File: src/rtl/tristate_bus_reader_pkg.sv
// Shared state encoding, counter width and sizing helper for the tristate bus reader.
// Pure declarations: no logic, no latency, no backpressure.
package tristate_bus_reader_pkg;

  typedef enum logic [1:0] {
    S_IDLE    = 2'd0,
    S_SELECT  = 2'd1,
    S_CAPTURE = 2'd2,
    S_HOLD    = 2'd3
  } state_t;

  localparam int CntBits = 4;

  function automatic int clog2(input int value);
    int result;
    result = 0;
    while ((1 << result) < value) result++;
    return result;
  endfunction

endpackage

File: src/rtl/tristate_bus_reader_settle_counter.sv
// Tick-enabled settle down-counter; done flags the last Tick of the settle window.
// Load wins over decrement; counter parks at zero once expired.
module bus_settle_counter
  import tristate_bus_reader_pkg::*;
(
  input  logic               Clock,
  input  logic               Reset,
  input  logic               Tick,
  input  logic               load,
  input  logic [CntBits-1:0] load_val,
  output logic               done
);

  logic [CntBits-1:0] cnt;

  always_ff @(posedge Clock) begin
    if (Reset) begin
      cnt <= '0;
    end else if (load) begin
      cnt <= load_val;
    end else if (Tick && (cnt != '0)) begin
      cnt <= cnt - CntBits'(1);
    end
  end

  assign done = (cnt == CntBits'(1)) && Tick;

endmodule

File: src/rtl/tristate_bus_reader.sv
// Selects one tristate register, waits SettleCycles Ticks, captures the bus; valid at accept+SettleCycles+1.
// Result held in HOLD until rd_ready (no Tick needed); requests while busy are dropped.
module tristate_bus_reader
  import tristate_bus_reader_pkg::*;
#(
  parameter int NrOfBits     = 8,
  parameter int NrOfRegs     = 4,
  parameter int AddrBits     = 2,
  parameter int SettleCycles = 1
) (
  input  logic                Clock,
  input  logic                Reset,
  input  logic                Tick,
  input  logic                rd_req,
  input  logic [AddrBits-1:0] rd_addr,
  output logic                rd_busy,
  output logic [NrOfRegs-1:0] cs,
  input  logic [NrOfBits-1:0] bus,
  output logic [NrOfBits-1:0] rd_data,
  output logic                rd_valid,
  input  logic                rd_ready,
  output logic                rd_err
);

  state_t              state, state_nxt;
  logic [AddrBits-1:0] addr_q;
  logic [AddrBits-1:0] sel_addr;
  logic [NrOfRegs-1:0] cs_nxt;
  logic                addr_ok;
  logic                cnt_load;
  logic                cnt_done;

  assign addr_ok = (32'(rd_addr) < NrOfRegs);
  assign rd_busy = (state != S_IDLE);

  bus_settle_counter u_settle (
    .Clock    (Clock),
    .Reset    (Reset),
    .Tick     (Tick),
    .load     (cnt_load),
    .load_val (CntBits'(SettleCycles)),
    .done     (cnt_done)
  );

  always_comb begin
    state_nxt = state;
    cnt_load  = 1'b0;
    case (state)
      S_IDLE: begin
        if (Tick && rd_req && addr_ok) begin
          state_nxt = S_SELECT;
          cnt_load  = 1'b1;
        end
      end
      S_SELECT:  if (cnt_done) state_nxt = S_CAPTURE;
      S_CAPTURE: if (Tick)     state_nxt = S_HOLD;
      S_HOLD:    if (rd_ready) state_nxt = S_IDLE;
      default:   state_nxt = S_IDLE;
    endcase
  end

  // Select decode is computed from the next state so at most one cs bit can ever be low.
  always_comb begin
    sel_addr = (state == S_IDLE) ? rd_addr : addr_q;
    cs_nxt   = '1;
    if ((state_nxt == S_SELECT) || (state_nxt == S_CAPTURE)) begin
      for (int i = 0; i < NrOfRegs; i++) begin
        cs_nxt[i] = (32'(sel_addr) != i);
      end
    end
  end

  always_ff @(posedge Clock) begin
    if (Reset) begin
      state    <= S_IDLE;
      addr_q   <= '0;
      cs       <= '1;
      rd_data  <= '0;
      rd_valid <= 1'b0;
      rd_err   <= 1'b0;
    end else begin
      state  <= state_nxt;
      cs     <= cs_nxt;
      rd_err <= (state == S_IDLE) && Tick && rd_req && !addr_ok;
      if (cnt_load) begin
        addr_q <= rd_addr;
      end
      if ((state == S_CAPTURE) && Tick) begin
        rd_data  <= bus;
        rd_valid <= 1'b1;
      end else if ((state == S_HOLD) && rd_ready) begin
        rd_valid <= 1'b0;
      end
    end
  end

endmodule

File: config.mk
export PLATFORM = asap7
export DESIGN_NAME = tristate_bus_reader
export DESIGN_NICKNAME = d
export VERILOG_FILES = /design/src/rtl/tristate_bus_reader_pkg.sv /design/src/rtl/tristate_bus_reader_settle_counter.sv /design/src/rtl/tristate_bus_reader.sv
export SDC_FILE = /design/constraint.sdc
export NUM_CORES = 1
export LEC_CHECK = 0
export BUFFER_PORTS_ARGS = -buffer_cell BUFx2_ASAP7_75t_R
export CORE_MARGIN = 1
export CORE_UTILIZATION = 45
export CORNER = TC
export CTS_CLUSTER_DIAMETER = 10
export DETAILED_ROUTE_END_ITERATION = 10
export HOLD_SLACK_MARGIN = 10.0
export PLACE_DENSITY = 0.71
export RECOVER_POWER = 100
export SLEW_MARGIN = 40
export SYNTH_ARGS = -nofsm -noshare
export SYNTH_HDL_FRONTEND = slang
export SYNTH_SLANG_ARGS = --single-unit
File: constraint.sdc
# times in ps, capacitances in fF
create_clock -name Clock -period 380 [get_ports Clock]
set_input_delay 19 -clock Clock [delete_from_list [all_inputs] [get_ports Clock]]
set_output_delay 19 -clock Clock [all_outputs]
set_load 1 [all_outputs]
==> results_dict.tcl, run 1 <==
set metrics [dict create \
    cts_buffers 3 \
    hold_viol 0 \
    die_h_microns 7.68 \
    gp_congestion 0.459 \
    dieArea_sq_um 58.9 \
    cpLargestDelayFamily "simple AND/OR/NAND/NOR gates" \
    syn2layout_area_growth_pct 23.9 \
    cts_setup_buffers 0 \
    core_area_sq_um 30.3 \
    synth_seq_cells 21 \
    syn_area_per_cell_sq_um 0.128 \
    cts_tree "done" \
    cpPeakStageDelay_ps 87 \
    grt_max_degree 17 \
    finalHoldWorstSlack_ps 15.9 \
    start_util_pct 47.8 \
    num_io_pins 30 \
    timing.fmax_mhz 4010 \
    status "completed" \
    cts.repair.resized 0 \
    clk_pin_slew_worst_paths_ps 35 \
    drc 0 \
    cp-start-kind "flip-flop" \
    required_ps 413 \
    min_period_ps 249 \
    route.m3.wl_microns 113 \
    post-route-util_pct 59.3 \
    wl_per_cell_microns 1.21 \
    syn_area_sq_um 14.5 \
    overflow 0 \
    drv_cap 0 \
    avgViaCountPerCell 5.32 \
    die_w_microns 7.68 \
    ir_drop_uv 3750 \
    drt_wl_total_microns 233 \
    num_vias 1021 \
    ys_warn_count 1 \
    final_nets 168 \
    crit_buf_inv 1 \
    cts.path.max_buffers 2 \
    synth-main-ff-cell "DFFHQNx1" \
    synth.net_count 128 \
    power_density_nw_per_um2 6680 \
    drive_above_1_share_pct 44.1 \
    multiInputGateArea_sq_um 6.33 \
    drt_pass1_iterations 3 \
    fillerInstances 178 \
    finalPower_uw 120 \
    slowest_stage "DFFHQNx1" \
    grt_pass1_vias 1027 \
    synth_top_area_share_pct 42.2 \
    hold_start "rd_req" \
    htreeDepth 1 \
    synthesis.instances 113 \
    wirelength_m2_microns 90 \
    grt_pass1_wl_microns 410 \
    ant_nets 0 \
    rsz0062_at_grt "no" \
    grt_use_total_pct 5.23 \
    cp_cell_sequence "INVx5 > OR3x1 > NAND2x1 > OA211x2" \
    io_buffers 28 \
    place.detailed.hpwl_microns 184 \
    arrival_ps 282 \
    synth_common_cells "DFFHQNx1 (21), INVx1 (18), NAND2x1 (15)" \
    finalSetupViolCount 0 \
    p_leak_nw 16.0 \
    synthArstFlopShare_pct 0 \
    setup_tns_ps 0 \
    path_max_fanout 16 \
    worst_pin_slew_ps 130 \
    end_kind "flip-flop" \
    dr_wl_m4_microns 20 \
    synth.area.top_cells "DFFHQNx1 (42%), NAND2x1 (9.0%), OA211x2 (8.8%), INVx1 (5.4%), OA21x2 (4.9%)" \
    n_antenna_cell 0 \
    fp-row-count 20 \
    clock_latency_ps 46 \
    synth_most_common_cell "DFFHQNx1" \
    reg2reg_slack_ps 131 \
    slew_headroom_pct 59.2 \
    final-seq-area_sq_um 6.12 \
    cts-root-buf "BUFx2" \
    yosysSeqAreaShare_pct 42.2 \
    dr.first_iter.drc_count 12 \
    finClkSkew_ps 4.57 \
    clock_sink_count 21 \
    crit_start "state[0]" \
    rr_startpoint "state[0]" \
    setup.worst_path.class "flip-flop to flip-flop" \
    period_share_pct 65.6 \
    hold_path_class "primary input to flip-flop" \
    finalMaxSlewViolations 0 \
    yosysUniqueCellTypes 25 \
    yosysTopAreaCell "DFFHQNx1" \
]
routing by layer:
layer | vias to the layer above | global-route usage [%] | part of all wire, %
M4 | 18 | 2.19 | 8.6
M7 | - | 0 | 0
M6 | 0 | 0 | 0
M2 | 517 | 11.7 | 39
M1 | 448 | - | -
M5 | 0 | 1.73 | 3.9
M3 | 38 | 9.97 | 48
flip-flops by register name, indices dropped and copies added (netlist names):
signal and count:
state 2, u_settle.cnt 4, rd_data 8, addr_q 2, rd_valid 1, cs 4
what timing repair did:
item | CTS | global route
hold buffers | 14 | 0
endpoints found under the hold margin | 17 | 0
endpoints found under the setup margin | 0 | 0
layout by cell type, fill, tap and decap left out, types with 2 or more instances in the layout:
| cell type | instances |
|---|---|
| BUFx2 | 46 |
| DFFHQNx1 | 21 |
| INVx1 | 18 |
| NAND2x1 | 16 |
| OA211x2 | 11 |
| OR3x1 | 7 |
| OA21x2 | 7 |
| AND3x1 | 5 |
| AO21x1 | 5 |
| NOR2x1 | 3 |
| AOI21x1 | 2 |
| OAI21x1 | 2 |
cell families after synthesis:
logic type,synth area share (%)
compound gates,20.8
flops,42.2
other cells,0.302
simple gates,23.6
buf+inv,13.1
where the power goes:
part	internal [mW]	switching, mW
sequential	0.0678	0.00196
clock	0.0108	0.0186
combinational	0.0113	0.00968
total	0.0899	0.0302
worst reg2reg max path, stage by stage (launching register included):
cell and delay [ps]:
DFFHQNx1 87, INVx5 16, OR3x1 77, NAND2x1 27, OA211x2 30
layout make-up:
type / instances / share of cell area (%)
clock buffers: 4 / 1.62
inverters: 20 / 5.35
multi-input cells: 64 / 35.2
flip-flops and latches: 21 / 34.1
well taps: 40 / 6.49
tie cells: 1 / 0.243
repair buffers: 42 / 17.0
stage by stage:
| stage | cell area [sq um] | worst slack [ps] | instances |
|---|---|---|---|
| 5_1_grt | 18.0 | 121 | 192 |
| 3_5_place_dp | 16.8 | 129 | 174 |
| 4_1_cts | 18.1 | 127 | 192 |
| 2_1_floorplan | 14.5 | 170 | 113 |
| 6_report | 18.0 | 131 | 192 |
| 3_3_place_gp | 16.8 | 135 | 174 |
worst paths after layout:
| check | end | cells after the start |
|---|---|---|
| worst max-delay path | rd_data[2] | 4 |
| worst min-delay path | u_settle.cnt[3] | 5 |
| worst max register to register | rd_data[2] | 4 |
| worst min register to register | u_settle.cnt[3] | 2 |
No activity file was read; power rests on OpenSTA's default activity.
==> inputs of run 2 (changes only) <==
PLACE_DENSITY = 0.73   (was 0.71)
clock period = 210 ps   (was 380 ps; I/O delays follow)
==> run 2 against run 1 <==
Clock skew is 1.2 ps lower. First-iteration DRC count is 17% lower. Clock power is 84% higher. Sequential cell count stayed put. Die area stayed put. Critical path type is now flip-flop to output pin. Critical endpoint is now rd_busy. Largest power group unchanged.
==> results_dict.tcl, run 2 (synthesis gave the netlist of run 1 again) <==
set metrics [dict create \
    die_w_microns 7.68 \
    drc 0 \
    status "completed" \
    dr.first_iter.drc_count 10 \
    p_leak_nw 18.0 \
    post-route-util_pct 63.8 \
    post-place-ws_ps 6.68 \
    cts-root-buf "BUFx2" \
    largest_reg_flops 8 \
    final_cell_mix "BUFx2 (58), DFFHQNx1 (20), INVx1 (18)" \
    cpLargestDelayFamily "flip-flops" \
    required_ps 200 \
    overflow 0 \
    ir_drop_uv 6700 \
    grt_pass1_vias 1172 \
    slowest_stage "DFFHQNx2" \
    dieArea_sq_um 58.9 \
    avgViaCountPerCell 5.47 \
    finalHoldWorstSlack_ps 11.8 \
    finalWorstSetupSlack_ps 7.51 \
    drv_cap 0 \
    worst_pin_slew_ps 53.7 \
    hold_path_class "primary input to flip-flop" \
    syn2layout_area_growth_pct 33.5 \
    drt_wl_total_microns 255 \
    timing.fmax_mhz 4940 \
    busiest_layer "M2" \
    grt_max_degree 17 \
    io_buffers 28 \
    slew_headroom_pct 83.2 \
    m3_usage_pct 11.5 \
    drt_pass1_iterations 2 \
    num_io_pins 30 \
    reg2reg_slack_ps 9 \
    power_density_nw_per_um2 11600 \
    hold_viol 0 \
    cts_tree "done" \
    largestRegisters "rd_data (8), cs (4), u_settle.cnt (4)" \
    drive_above_1_share_pct 50.3 \
    grt_util_m2_pct 11.6 \
    finalSetupViolCount 0 \
    core_area_sq_um 30.3 \
    clock_sink_count 21 \
    clock_latency_ps 46 \
    ant_nets 0 \
    cpPeakStageDelay_ps 79 \
    use_m4_pct 2.05 \
    place.detailed.hpwl_microns 185 \
    cts_buffers 3 \
    grt_pass1_wl_microns 438 \
    top_register "rd_data" \
    htreeDepth 1 \
    gp_congestion 0.464 \
    crit_buf_inv 1 \
    cts.path.max_buffers 2 \
    min_period_ps 202 \
    finClkSkew_ps 3.32 \
    num_vias 1132 \
    final_common_cell "BUFx2" \
    period_share_pct 96.4 \
    clk_pin_slew_worst_paths_ps 34 \
    rsz0062_at_grt "no" \
    n_antenna_cell 0 \
    end_kind "output pin" \
    fp-row-count 20 \
    cp-start-kind "flip-flop" \
    fin_area_sq_um 19.4 \
    cp_cell_sequence "NAND2x2 > BUFx2" \
    arrival_ps 192 \
    grt_use_total_pct 5.59 \
    final_nets 183 \
    finalMaxSlewViolations 0 \
    setup.worst_path.class "flip-flop to output pin" \
    dpl_cell_area_sq_um 17.2 \
    die_h_microns 7.68 \
    path_max_fanout 9 \
    wl_per_cell_microns 1.23 \
    setup_tns_ps 0 \
    start_util_pct 47.8 \
]
-- run 2: worst paths after layout --
path,startpoint,cells after the start,to
setup / recovery,state[1],2,rd_busy
hold / removal,rd_addr[1],3,addr_q[1]
setup reg to reg,state[0],6,rd_data[2]
hold reg to reg,u_settle.cnt[3],2,u_settle.cnt[3]
-- run 2: worst register-to-register path, delay by kind of cell (launching register included) --
family                 cells  stage delay, ps
AND/OR/NAND/NOR            2              48
buffers and inverters      3              60
flip-flops                 1              59
AO/OA/AOI/OAI              1              27
-- run 2: layer usage --
metal | wire, microns | up-vias
M3 | 123 | 56
M5 | 13 | 0
M1 | - | 478
M2 | 97 | 577
M6 | 0 | 0
M4 | 20 | 21
M7 | 0 | -
-- run 2: final cells by class --
class | instances | area, sq um
Clock buffer | 4 | 0.292
Fill cell | 174 | 11.0
Inverter | 20 | 0.962
Multi-Input combinational cell | 64 | 6.44
Sequential cell | 21 | 6.14
Tap cell | 40 | 1.17
Tie cell | 1 | 0.0437
Timing Repair Buffer | 57 | 4.32
-- run 2: metrics by stage --
| step | instances | power [mW] |
|---|---|---|
| 3_3_place_gp | 177 | 0.167 |
| 5_1_grt | 207 | 0.231 |
| 2_1_floorplan | 113 | 0.159 |
| 6_report | 207 | 0.225 |
| 3_5_place_dp | 177 | 0.168 |
| 4_1_cts | 206 | 0.227 |
-- run 2: power by group --
| group | switching, mW | internal (mW) |
|---|---|---|
| Clock | 0.0345 | 0.0195 |
| Sequential | 0.00252 | 0.123 |
| Combinational | 0.0205 | 0.0252 |
| Total | 0.0575 | 0.167 |
-- run 2: repair_timing --
item / 4_1_cts / 5_1_grt
pin swaps: 0 / 0
hold endpoints to repair: 18 / 0
gates resized for setup: 1 / 0
setup endpoints to repair: 1 / 1
hold buffers: 25 / 0
setup buffers: 0 / 1
==> inputs of run 3 (changes only) <==
CORE_ASPECT_RATIO = 0.5   (was not set)
==> run 3 against run 2 <==
Maximum frequency down 2.8%. Global-route usage about the same. Critical path depth up 4. Power up 23%. Core utilization up 3.0 points. Via count up 2.6%. Wire length up 3.5%. Register-to-register slack worse by 7 ps. Sequential cell count unchanged. Worst setup slack worse by 5.8 ps.
==> results_dict.tcl, run 3 (synthesis gave the netlist of run 1 again) <==
set metrics [dict create \
    finalMaxSlewViolations 0 \
    ir_drop_uv 3220 \
    drv_cap 0 \
    ant_nets 0 \
    p_sw_share_pct 22.8 \
    status "completed" \
    htreeDepth 1 \
    power_density_nw_per_um2 13700 \
    period_share_pct 99.2 \
    start_util_pct 48.0 \
    clockPowerShare_pct 36.6 \
    grt_use_total_pct 5.57 \
    place.detailed.hpwl_microns 177 \
    final_nets 193 \
    num_io_pins 30 \
    grt_pass1_vias 1144 \
    drive_above_1_share_pct 52.5 \
    syn2layout_area_growth_pct 39.2 \
    cp-start-kind "flip-flop" \
    wl_per_cell_microns 1.29 \
    hold_path_class "primary input to flip-flop" \
    clk_pin_slew_worst_paths_ps 41 \
    required_ps 246 \
    cts.path.max_buffers 2 \
    dr_wl_m4_microns 22 \
    clock_sink_count 21 \
    p_seq_share_pct 45.3 \
    overflow 0 \
    num_vias 1161 \
    cp_cell_sequence "BUFx3 > INVx5 > OR3x1 > BUFx6f > NAND2x1 > OA211x2" \
    avgViaCountPerCell 5.66 \
    final_common_cell "BUFx2" \
    largestRegisters "rd_data (8), cs (4), u_settle.cnt (4)" \
    dpl_cell_area_sq_um 16.9 \
    wirelength_m2_microns 98 \
    timing.fmax_mhz 4800 \
    largest_reg_flops 8 \
    power_frac_comb_pct 18.2 \
    slowest_stage "DFFHQNx1" \
    drt_wl_total_microns 264 \
    route.m3.wl_microns 126 \
    arrival_ps 245 \
    setup_tns_ps 0 \
    cts_tree "done" \
    end_kind "flip-flop" \
    critPathCapture "rd_data[3]" \
    grt_max_degree 17 \
    finalSetupViolCount 0 \
    io_buffers 28 \
    reg2reg_slack_ps 2 \
    reg2regPathDepth 6 \
    top_register "rd_data" \
    cts_buffers 3 \
    cts-root-buf "BUFx2" \
    rr_endpoint "rd_data[3]" \
    core_area_sq_um 30.2 \
    min_period_ps 208 \
    fin_area_sq_um 20.2 \
    fp-row-count 14 \
    finClkSkew_ps 6.14 \
    path_max_fanout 8 \
    die_w_microns 10.0 \
    p_leak_nw 20.0 \
    crit_start "state[0]" \
    setup.worst_path.class "flip-flop to flip-flop" \
    clock_latency_ps 50 \
    cpPeakStageDelay_ps 63 \
    final_cell_mix "BUFx2 (60), DFFHQNx1 (21), INVx1 (18)" \
    worst_pin_slew_ps 53.2 \
    hold_viol 0 \
    drc 0 \
    dr.first_iter.drc_count 15 \
    rr_startpoint "state[0]" \
    rsz0062_at_grt "yes" \
    p_switching_uw 63.0 \
    drt_pass1_iterations 2 \
    dieArea_sq_um 60.3 \
    grt_pass1_wl_microns 432 \
    n_antenna_cell 0 \
    die_h_microns 6.02 \
    p_int_uw 213 \
    gp_congestion 0.478 \
    slew_headroom_pct 83.4 \
]
==> run 3: power groups by stage <==
stage,Sequential (mW),Combinational [mW],Clock (mW)
3_3_place_gp,0.131,0.0370,0
6_report,0.125,0.0501,0.101
3_5_place_dp,0.131,0.0373,0
4_1_cts,0.125,0.0479,0.102
2_1_floorplan,0.130,0.0285,0
5_1_grt,0.125,0.0524,0.106
==> run 3: cell type report <==
type                       instances  area [sq um]
clock buffer                       4         0.656
tie                                1        0.0437
fill                             173          10.0
sequential                        21          6.12
tap                               28         0.816
inverter                          20         0.962
multi-input combinational         64          6.44
timing repair buffer              67          5.15
==> run 3: how the worst min path moves through the flow <==
stage,startpoint,to,slack [ps],depth (start not counted)
after floorplan,Reset,state[0],5,1
after global placement,Reset,state[0],31,2
after detailed placement,Reset,state[0],32,2
after CTS,rd_addr[1],cs[3],10,4
after global routing,rd_addr[1],cs[3],10,4
final,rd_addr[1],cs[3],11,4
==> run 3: worst max-delay path: cells and delay by family (launching register included) <==
kind	cells	cell delay, ps
and+or+nand+nor	2	47
buffers and inverters	3	57
AOI/OAI and AO/OA	1	27
DFF	1	63
==> run 3: routing by layer <==
layer / share of wire [%] / global-route usage, %
M7: 0 / 0
M6: 0 / 0
M5: 6.4 / 2.48
M4: 8.3 / 2.73
M3: 48 / 11.5
M2: 37 / 10.5
==> run 3: through the flow <==
step,hold slack [ps],power (mW),std cells,utilization (%),setup WS (ps)
floorplan,5.21,0.159,113,-,0.0969
global placement,31.3,0.168,167,56.0,10.3
CTS,10.3,0.275,200,65.3,2.36
finish,11.4,0.276,205,66.8,1.74
detailed placement,31.9,0.168,167,56.0,7.88
global route,10.1,0.283,205,66.8,-5.18
==> run 3: repair_timing <==
item                                   in CTS  in global routing
setup endpoints to repair                   1                  9
setup buffers                               2                  4
endpoints found under the hold margin      20                  0
gates resized for setup                     0                  1
hold buffers                               27                  0
gates cloned                                0                  1
pin swaps                                   1                  2
